**src/rtl/traffic_request_arbiter.sv**
```systemverilog
// Round-robin arbiter for emergency and jam traffic requests with hold and guard timing.
// Optional build macro ARB_EMG_PREEMPT_EN lets a pending emergency cut short a jam grant.
module traffic_request_arbiter #(
    parameter int unsigned EMG_HOLD  = 8,
    parameter int unsigned JAM_HOLD  = 20,
    parameter int unsigned GUARD_CYC = 2
) (
    input  logic       clk,
    input  logic       rst,
    input  logic [3:0] emg_req,
    input  logic [3:0] jam_req,
    input  logic [3:0] empty_req,
    output logic [3:0] Emergency,
    output logic [3:0] Jam,
    output logic [3:0] Empty,
    output logic       busy
);

    typedef enum logic [1:0] {
        IDLE,
        EMG_GRANT,
        JAM_GRANT,
        GUARD
    } state_t;

    localparam logic [4:0] EMG_LAST   = 5'(EMG_HOLD - 1);
    localparam logic [4:0] JAM_LAST   = 5'(JAM_HOLD - 1);
    localparam logic [4:0] GUARD_LAST = 5'(GUARD_CYC - 1);
    localparam logic [1:0] ROAD_EAST  = 2'd3;

`ifdef ARB_EMG_PREEMPT_EN
    localparam bit PREEMPT_EN = 1'b1;
`else
    localparam bit PREEMPT_EN = 1'b0;
`endif

    state_t     state_q, state_d;
    logic [4:0] cnt_q, cnt_d;
    logic [3:0] emg_pend_q, emg_pend_d;
    logic [3:0] jam_pend_q, jam_pend_d;
    logic [1:0] emg_ptr_q, emg_ptr_d;
    logic [1:0] jam_ptr_q, jam_ptr_d;
    logic [3:0] emergency_q, emergency_d;
    logic [3:0] jam_q, jam_d;
    logic [3:0] empty_q, empty_d;
    logic [1:0] emg_pick;
    logic [1:0] jam_pick;

    // Search order is East(3), North(2), West(1), South(0): descending bit index, wrapping.
    function automatic logic [1:0] rr_pick(input logic [3:0] pend, input logic [1:0] start);
        logic [1:0] pick;
        logic [1:0] idx;
        logic       found;
        pick  = start;
        found = 1'b0;
        for (int unsigned i = 0; i < 4; i++) begin
            idx = start - 2'(i);
            if (!found && pend[idx]) begin
                pick  = idx;
                found = 1'b1;
            end
        end
        return pick;
    endfunction

    function automatic logic [3:0] road_bit(input logic [1:0] road);
        return 4'b0001 << road;
    endfunction

    always_comb begin
        state_d     = state_q;
        cnt_d       = cnt_q;
        emg_ptr_d   = emg_ptr_q;
        jam_ptr_d   = jam_ptr_q;
        emergency_d = emergency_q;
        jam_d       = jam_q;
        emg_pick    = rr_pick(emg_pend_q, emg_ptr_q);
        jam_pick    = rr_pick(jam_pend_q, jam_ptr_q);

        case (state_q)
            IDLE: begin
                if (|emg_pend_q) begin
                    state_d     = EMG_GRANT;
                    emergency_d = road_bit(emg_pick);
                    jam_d       = '0;
                    cnt_d       = '0;
                    emg_ptr_d   = emg_pick - 2'd1;
                end else if (|jam_pend_q) begin
                    state_d     = JAM_GRANT;
                    jam_d       = road_bit(jam_pick);
                    emergency_d = '0;
                    cnt_d       = '0;
                    jam_ptr_d   = jam_pick - 2'd1;
                end
            end
            EMG_GRANT: begin
                if (cnt_q == EMG_LAST) begin
                    state_d     = GUARD;
                    emergency_d = '0;
                    cnt_d       = '0;
                end else begin
                    cnt_d = cnt_q + 5'd1;
                end
            end
            JAM_GRANT: begin
                if (PREEMPT_EN && (|emg_pend_q)) begin
                    state_d     = EMG_GRANT;
                    emergency_d = road_bit(emg_pick);
                    jam_d       = '0;
                    cnt_d       = '0;
                    emg_ptr_d   = emg_pick - 2'd1;
                end else if (cnt_q == JAM_LAST) begin
                    state_d = GUARD;
                    jam_d   = '0;
                    cnt_d   = '0;
                end else begin
                    cnt_d = cnt_q + 5'd1;
                end
            end
            GUARD: begin
                if (cnt_q == GUARD_LAST) begin
                    state_d = IDLE;
                    cnt_d   = '0;
                end else begin
                    cnt_d = cnt_q + 5'd1;
                end
            end
            default: begin
                state_d     = IDLE;
                cnt_d       = '0;
                emergency_d = '0;
                jam_d       = '0;
            end
        endcase

        // Masking with the next grant both clears the served bit and ignores re-requests while held.
        emg_pend_d = (emg_pend_q | emg_req) & ~emergency_d;
        jam_pend_d = (jam_pend_q | jam_req) & ~jam_d;

        empty_d = '0;
        if ((state_q == IDLE) && !(|emg_pend_q) && !(|jam_pend_q) && $onehot(empty_req)) begin
            empty_d = empty_req;
        end
    end

    always_ff @(posedge clk or negedge rst) begin
        if (!rst) begin
            state_q     <= IDLE;
            cnt_q       <= '0;
            emg_pend_q  <= '0;
            jam_pend_q  <= '0;
            emg_ptr_q   <= ROAD_EAST;
            jam_ptr_q   <= ROAD_EAST;
            emergency_q <= '0;
            jam_q       <= '0;
            empty_q     <= '0;
        end else begin
            state_q     <= state_d;
            cnt_q       <= cnt_d;
            emg_pend_q  <= emg_pend_d;
            jam_pend_q  <= jam_pend_d;
            emg_ptr_q   <= emg_ptr_d;
            jam_ptr_q   <= jam_ptr_d;
            emergency_q <= emergency_d;
            jam_q       <= jam_d;
            empty_q     <= empty_d;
        end
    end

    assign Emergency = emergency_q;
    assign Jam       = jam_q;
    assign Empty     = empty_q;
    assign busy      = (state_q != IDLE);

    // Output invariants for the light controller.
    a_excl : assert property (@(posedge clk) disable iff (!rst) !((|Emergency) && (|Jam)));
    a_one  : assert property (@(posedge clk) disable iff (!rst) $onehot0(Emergency) && $onehot0(Jam) && $onehot0(Empty));

endmodule
```
**config.mk**
```make
export PLATFORM = asap7
export DESIGN_NAME = traffic_request_arbiter
export DESIGN_NICKNAME = d
export VERILOG_FILES = /design/src/rtl/traffic_request_arbiter.sv
export SDC_FILE = /design/constraint.sdc
export NUM_CORES = 1
export LEC_CHECK = 0
export BUFFER_PORTS_ARGS = -buffer_cell BUFx2_ASAP7_75t_R
export CORE_MARGIN = 1
export CORE_UTILIZATION = 58
export CORNER = WC
export DETAILED_ROUTE_END_ITERATION = 8
export GPL_ROUTABILITY_DRIVEN = 0
export PLACE_DENSITY = 0.81
export SYNTH_ARGS = -nofsm -noshare
export SYNTH_HDL_FRONTEND = slang
export SYNTH_SLANG_ARGS = --single-unit
```
**constraint.sdc**
```tcl
# times in ps, capacitances in fF
create_clock -name clk -period 430 [get_ports clk]
set_input_delay 107.5 -clock clk [delete_from_list [all_inputs] [get_ports clk]]
set_output_delay 107.5 -clock clk [all_outputs]
set_load 5 [all_outputs]
```
## After elaboration in Yosys (flattened, before gate mapping)

Index checks and enable logic that the tools add are counted.

- Bits of input ports: 14
- Flip-flop bits (word level): 31

- $lt $le $gt $ge: 8
- Muxes and demuxes: 49
- Shifts and indexed selects: 2
- Eq/ne operators: 11
- $add $sub $neg: 12
- Bitwise operators: 7
- Reduce and logical (&&, ||, !) cells: 24

Operators by type and width:

| cell | number |
|---|---|
| 4-bit two-way mux | 7 |
| 5-bit two-way mux | 5 |
| 2-bit by 3-bit less-than comparator with 1-bit output (second input constant) | 8 |
| 2-bit two-way mux | 11 |
| 5-bit case mux with 4 select lines | 1 |
| 1-bit binary-select mux with 2-bit select | 8 |
| 4-bit case mux with 2 select lines | 2 |
| 1-bit two-way mux | 14 |
| 1-bit logical AND | 9 |
| 4-bit bitwise AND | 2 |
| 1-bit zero test | 8 |
| 4-bit NOT | 2 |
| 4-bit OR | 2 |
| 2-bit case mux with 4 select lines | 1 |
| 4-bit OR reduction | 2 |
| 1-bit by 2-bit left shift with 4-bit output (first input constant) | 2 |
| 2-bit by 1-bit subtractor with 2-bit output (second input constant) | 4 |
| 2-bit subtractor (second input constant) | 4 |
| 2-bit inequality test (second input constant) | 3 |
| 5-bit by 1-bit adder with 5-bit output (second input constant) | 1 |
| 5-bit by 1-bit == test with 1-bit output (second input constant) | 1 |
| 5-bit by 3-bit == test with 1-bit output (second input constant) | 1 |
| 5-bit == test (second input constant) | 1 |
| 1-bit by 1-bit adder with 2-bit output | 2 |
| 11 further kinds | 12 |

## Longest topological paths before layout

- Depth in word-level cells: 18
- Gate-level depth with buffers: 6

## Worst setup path after synthesis

OpenSTA, ideal clock, no wires.

- Kind: register to register
- Start point: reg emg_pend_q[0]
- End point: reg jam_pend_q[1]
- Slack: 25.7 ps
- Buffers on the path: 1
- Library setup time: 12.9 ps
- Data arrival time: 391.4 ps
- Cell stages (with the launch flop): 7
- Cells stage by stage: DFFASRHQNx1 > AND4x2 > AND3x4 > NAND2x2 > OA211x2 > BUFx6f > OA222x2

- Longest elaborated chain between the ends: 5

Ends and longest elaborated chain:

| what | line | text |
|---|---|---|
| from (decl) | 39 | `logic [3:0] emg_pend_q, emg_pend_d;` |
| from (signal assigned) | 160 | `emg_pend_q <= emg_pend_d;` |
| 4-bit OR reduction | 82 | `if (\|emg_pend_q) begin` |
| 4-bit two-way mux | 82 |  |
| 4-bit case mux with 2 select lines | 80 | `case (state_q)` |
| 4-bit NOT | 138 | `jam_pend_d = (jam_pend_q \| jam_req) & ~jam_d;` |
| 4-bit bitwise AND | 138 |  |
| via jam_pend_d[1] | 40 | `logic [3:0] jam_pend_q, jam_pend_d;` |
| to (signal assigned) | 161 | `jam_pend_q <= jam_pend_d;` |
| to (decl) | 40 |  |

The timed path passes the listed nets, and every way through them passes these cells.
A chain may end at the register's enable or synchronous reset.

## Worst setup path in the final report

- Start point: reg state_q[0]
- End point: out busy

- Longest elaborated chain between the ends: 1

Ends and longest elaborated chain:

| what | line | text |
|---|---|---|
| from (decl) | 37 | `state_t state_q, state_d;` |
| from (signal assigned) | 158 | `state_q <= state_d;` |
| 2-bit nonzero test | 173 | `assign busy = (state_q != IDLE);` |
| to (decl) | 16 | `output logic busy` |

No other way between the ends.

==> impl_metrics.py <==
metrics = {
    "worst_setup_path": {
        "endpoint_kind": "output pin",
        "r2r_cells": 5,
        "timing.rr.end": "Jam[3]$_DFF_PN0_",
        "critical_path_class": "reg2out",
        "cp_num_buf_inv": 1,
        "cp_top_family": "flip-flops",
        "crit_path_max_incr_delay_ps": 121,
        "r2r_start": "emg_pend_q[0]$_DFF_PN0_",
        "critPathRequiredTime_ps": 323,
        "slowest_stage": "DFFASRHQNx1",
        "cp.arrival_ps": 302,
        "cp_max_fo": 4,
        "worstSetupStartpointType": "flip-flop",
        "rrSetupSlack_ps": 29,
        "crit_chain": "NAND2x1 > BUFx2",
    },
    "die": {
        "die-width_um": 8.758,
        "initial_utilization": 0.6106,
        "core_um2": 43.39,
        "num_rows": 24,
        "die_y_um": 8.758,
        "dieArea_um2": 76.70,
        "io_pins": 27,
    },
    "sta": {
        "tightest_slew_ps": 137.0,
        "fin_crit_ps": 409.8,
        "hold_viol": 0,
        "max_freq_mhz": 2440,
        "finalSetupTns_ps": 0,
        "slew_headroom": 0.5720,
        "period_share": 0.9531,
        "clock_skew_ps": 9.365,
        "setup_viol": 0,
        "maxSlewViolCount": 0,
        "rsz0062_at_grt": "no",
        "setup_ws_ps": 20.15,
    },
    "layout": {
        "fillers": 237,
        "nets": 270,
        "multiInputGateArea_um2": 12.45,
        "drive_above_1_share": 0.3502,
        "areaGrowthSynthToFinish_pct": 22.95,
        "final_util": 0.7507,
        "diodes": 0,
        "stdcell_area_um2": 32.57,
        "regArea_um2": 11.75,
    },
    "synth": {
        "synth.yosys.warnings": 1,
        "synth_cell_type_count": 34,
        "mappedNetlistArea_um2": 26.49,
        "syn-mean-instance-area_um2": 0.1464,
        "synth-seq-cells": 31,
        "synth_flop_cell": "DFFASRHQNx1",
        "syn_inst": 181,
        "synth-seq-area-share": 0.4436,
        "async_flop_share": 1.000,
    },
    "status": {
        "status": "finished, final reports clean",
    },
    "placement": {
        "post_dp_cell_area_um2": 31.54,
        "hpwl_um": 371.2,
        "numPortBuffers": 26,
        "pre_cts_ws_ps": 32.58,
    },
    "cts": {
        "clockBufferDepth": 2,
        "path_clk_slew_ps": 49,
        "cts_root_buf": "BUFx2",
        "h-tree-depth": 2,
        "cts_tree": "done",
        "hold_buffers": 0,
        "cts_buffers": 5,
        "clk_latency_ps": 76,
        "clock_sinks": 31,
    },
    "global_routing": {
        "grt_usage": 0.07922,
        "grt_pass1_wl_um": 780,
        "grt_pass1_vias": 1801,
        "overflow": 0,
        "grt_start_max_net_pins": 19,
    },
    "detailed_routing": {
        "wl_per_cell_um": 1.518,
        "detail-route-antenna-nets": 0,
        "drc": 0,
        "wl_um": 463,
        "via_per_inst": 6.482,
        "vias": 1977,
        "dr.pass1.iters": 3,
        "first_iter_violations": 44,
    },
    "power_and_ir_drop": {
        "powerDensity_mw_per_mm2": 9487,
        "ir_drop_mv": 2.307,
        "p_total_w": 0.0003090,
        "p_leak_nw": 328.8,
    },
    "flow_run": {
        "cap_viol_max_count": 0,
    },
    "worst_hold_path": {
        "hold_class": "in2async",
    },
}
## cells in the final DEF, fill, tap and decap left out, types with 2 or more instances in the layout
cell / netlist / layout
XNOR2x2: 2 / 2
NAND3x1: 2 / 2
AO32x1: 2 / 2
OR5x1: 2 / 2
OA222x2: 8 / 8
INVx1: 38 / 38
OA21x2: 6 / 6
AO21x1: 9 / 9
OAI21x1: 5 / 5
TIEHIx1: 1 / 31
OA211x2: 3 / 3
NAND2x1: 6 / 6
OAI22x1: 9 / 9
OR3x1: 6 / 6
OA22x2: 2 / 2
AND2x2: 7 / 7
BUFx2: 2 / 48
AND4x2: 4 / 4
NOR2x1: 6 / 6
DFFASRHQNx1: 31 / 31
AND4x1: 4 / 4
AOI21x1: 3 / 3
OA31x2: 2 / 2
AO22x1: 3 / 3
AND3x1: 7 / 7
## where the power goes
group	switching, W	internal, W	total, W
logic	0.0000830	0.0000775	0.000161
clock network	0.0000226	0.0000237	0.0000464
registers	0.0000193	0.0000825	0.000102
## worst max path at each step
stage	endpoint	start	cells after the start
floorplan	jam_pend_q[1]$_DFF_PN0_	emg_pend_q[0]$_DFF_PN0_	6
global placement	jam_pend_q[0]$_DFF_PN0_	emg_pend_q[0]$_DFF_PN0_	5
detailed placement	jam_pend_q[0]$_DFF_PN0_	emg_pend_q[0]$_DFF_PN0_	5
CTS	busy	state_q[0]$_DFFE_PN0P_	2
global route	busy	state_q[0]$_DFFE_PN0P_	2
finish	busy	state_q[0]$_DFFE_PN0P_	2
## repair_timing
| action | 4_1_cts | 5_1_grt |
|---|---|---|
| endpoints found under the setup margin | 1 | 1 |
| setup buffers | 1 | 2 |
| hold endpoints to repair | 0 | 0 |
| gates resized for setup | 0 | 0 |
| cloned | 0 | 0 |
## final cells by class
type | count | area share
flip-flops and latches | 31 | 0.3608
clock inverters | 1 | 0.002238
multi-input cells | 106 | 0.3823
tie cells | 31 | 0.04163
inverters | 38 | 0.05103
clock buffers | 7 | 0.02283
well taps | 48 | 0.04297
repair buffers | 43 | 0.09624
## state kept, by name, indices dropped and copies added, names as in the netlist
name        flops
Empty           4
jam_ptr_q       2
state_q         2
cnt_q           5
emg_ptr_q       2
jam_pend_q      4
Emergency       4
Jam             4
emg_pend_q      4
## metal layers
layer,track usage,wire [µm]
M2,0.1794,162
M3,0.1559,230
M4,0.02198,48
M5,0.03030,21
M6,0,0
M7,0,0
## per-stage QoR
stage	instances	hold slack (ps)
3_5_place_dp	294	90.17
5_1_grt	305	37.13
6_report	305	38.34
2_1_floorplan	211	64.66
3_3_place_gp	294	89.70
4_1_cts	303	38.48
## synth_stat cells, types with 3 or more instances
cell | n | area share
NOR2x1 | 6 | 0.020
NAND2x1 | 6 | 0.020
INVx1 | 38 | 0.063
OA21x2 | 6 | 0.023
OAI22x1 | 9 | 0.050
AND3x1 | 7 | 0.023
DFFASRHQNx1 | 31 | 0.44
AO21x1 | 9 | 0.030
AO22x1 | 3 | 0.015
OAI21x1 | 5 | 0.022
BUFx6f | 3 | 0.017
AND4x1 | 4 | 0.015
AOI21x1 | 3 | 0.013
AND4x2 | 4 | 0.018
OR3x1 | 6 | 0.020
OA211x2 | 3 | 0.013
OA222x2 | 8 | 0.053
AND2x2 | 7 | 0.023
## kinds of logic (layout without fill, tap and decap cells)
| group | count (synthesis) | count (layout) | share of synthesized area |
|---|---|---|---|
| AO/OA/AOI/OAI | 54 | 54 | 0.2669 |
| other | 1 | 31 | 0.001651 |
| XOR/XNOR | 2 | 2 | 0.01211 |
| AND/OR/NAND/NOR | 50 | 50 | 0.1910 |
| buffers and inverters | 43 | 89 | 0.08476 |
| flip-flops | 31 | 31 | 0.4436 |
No activity file was read; power rests on OpenSTA's default activity.
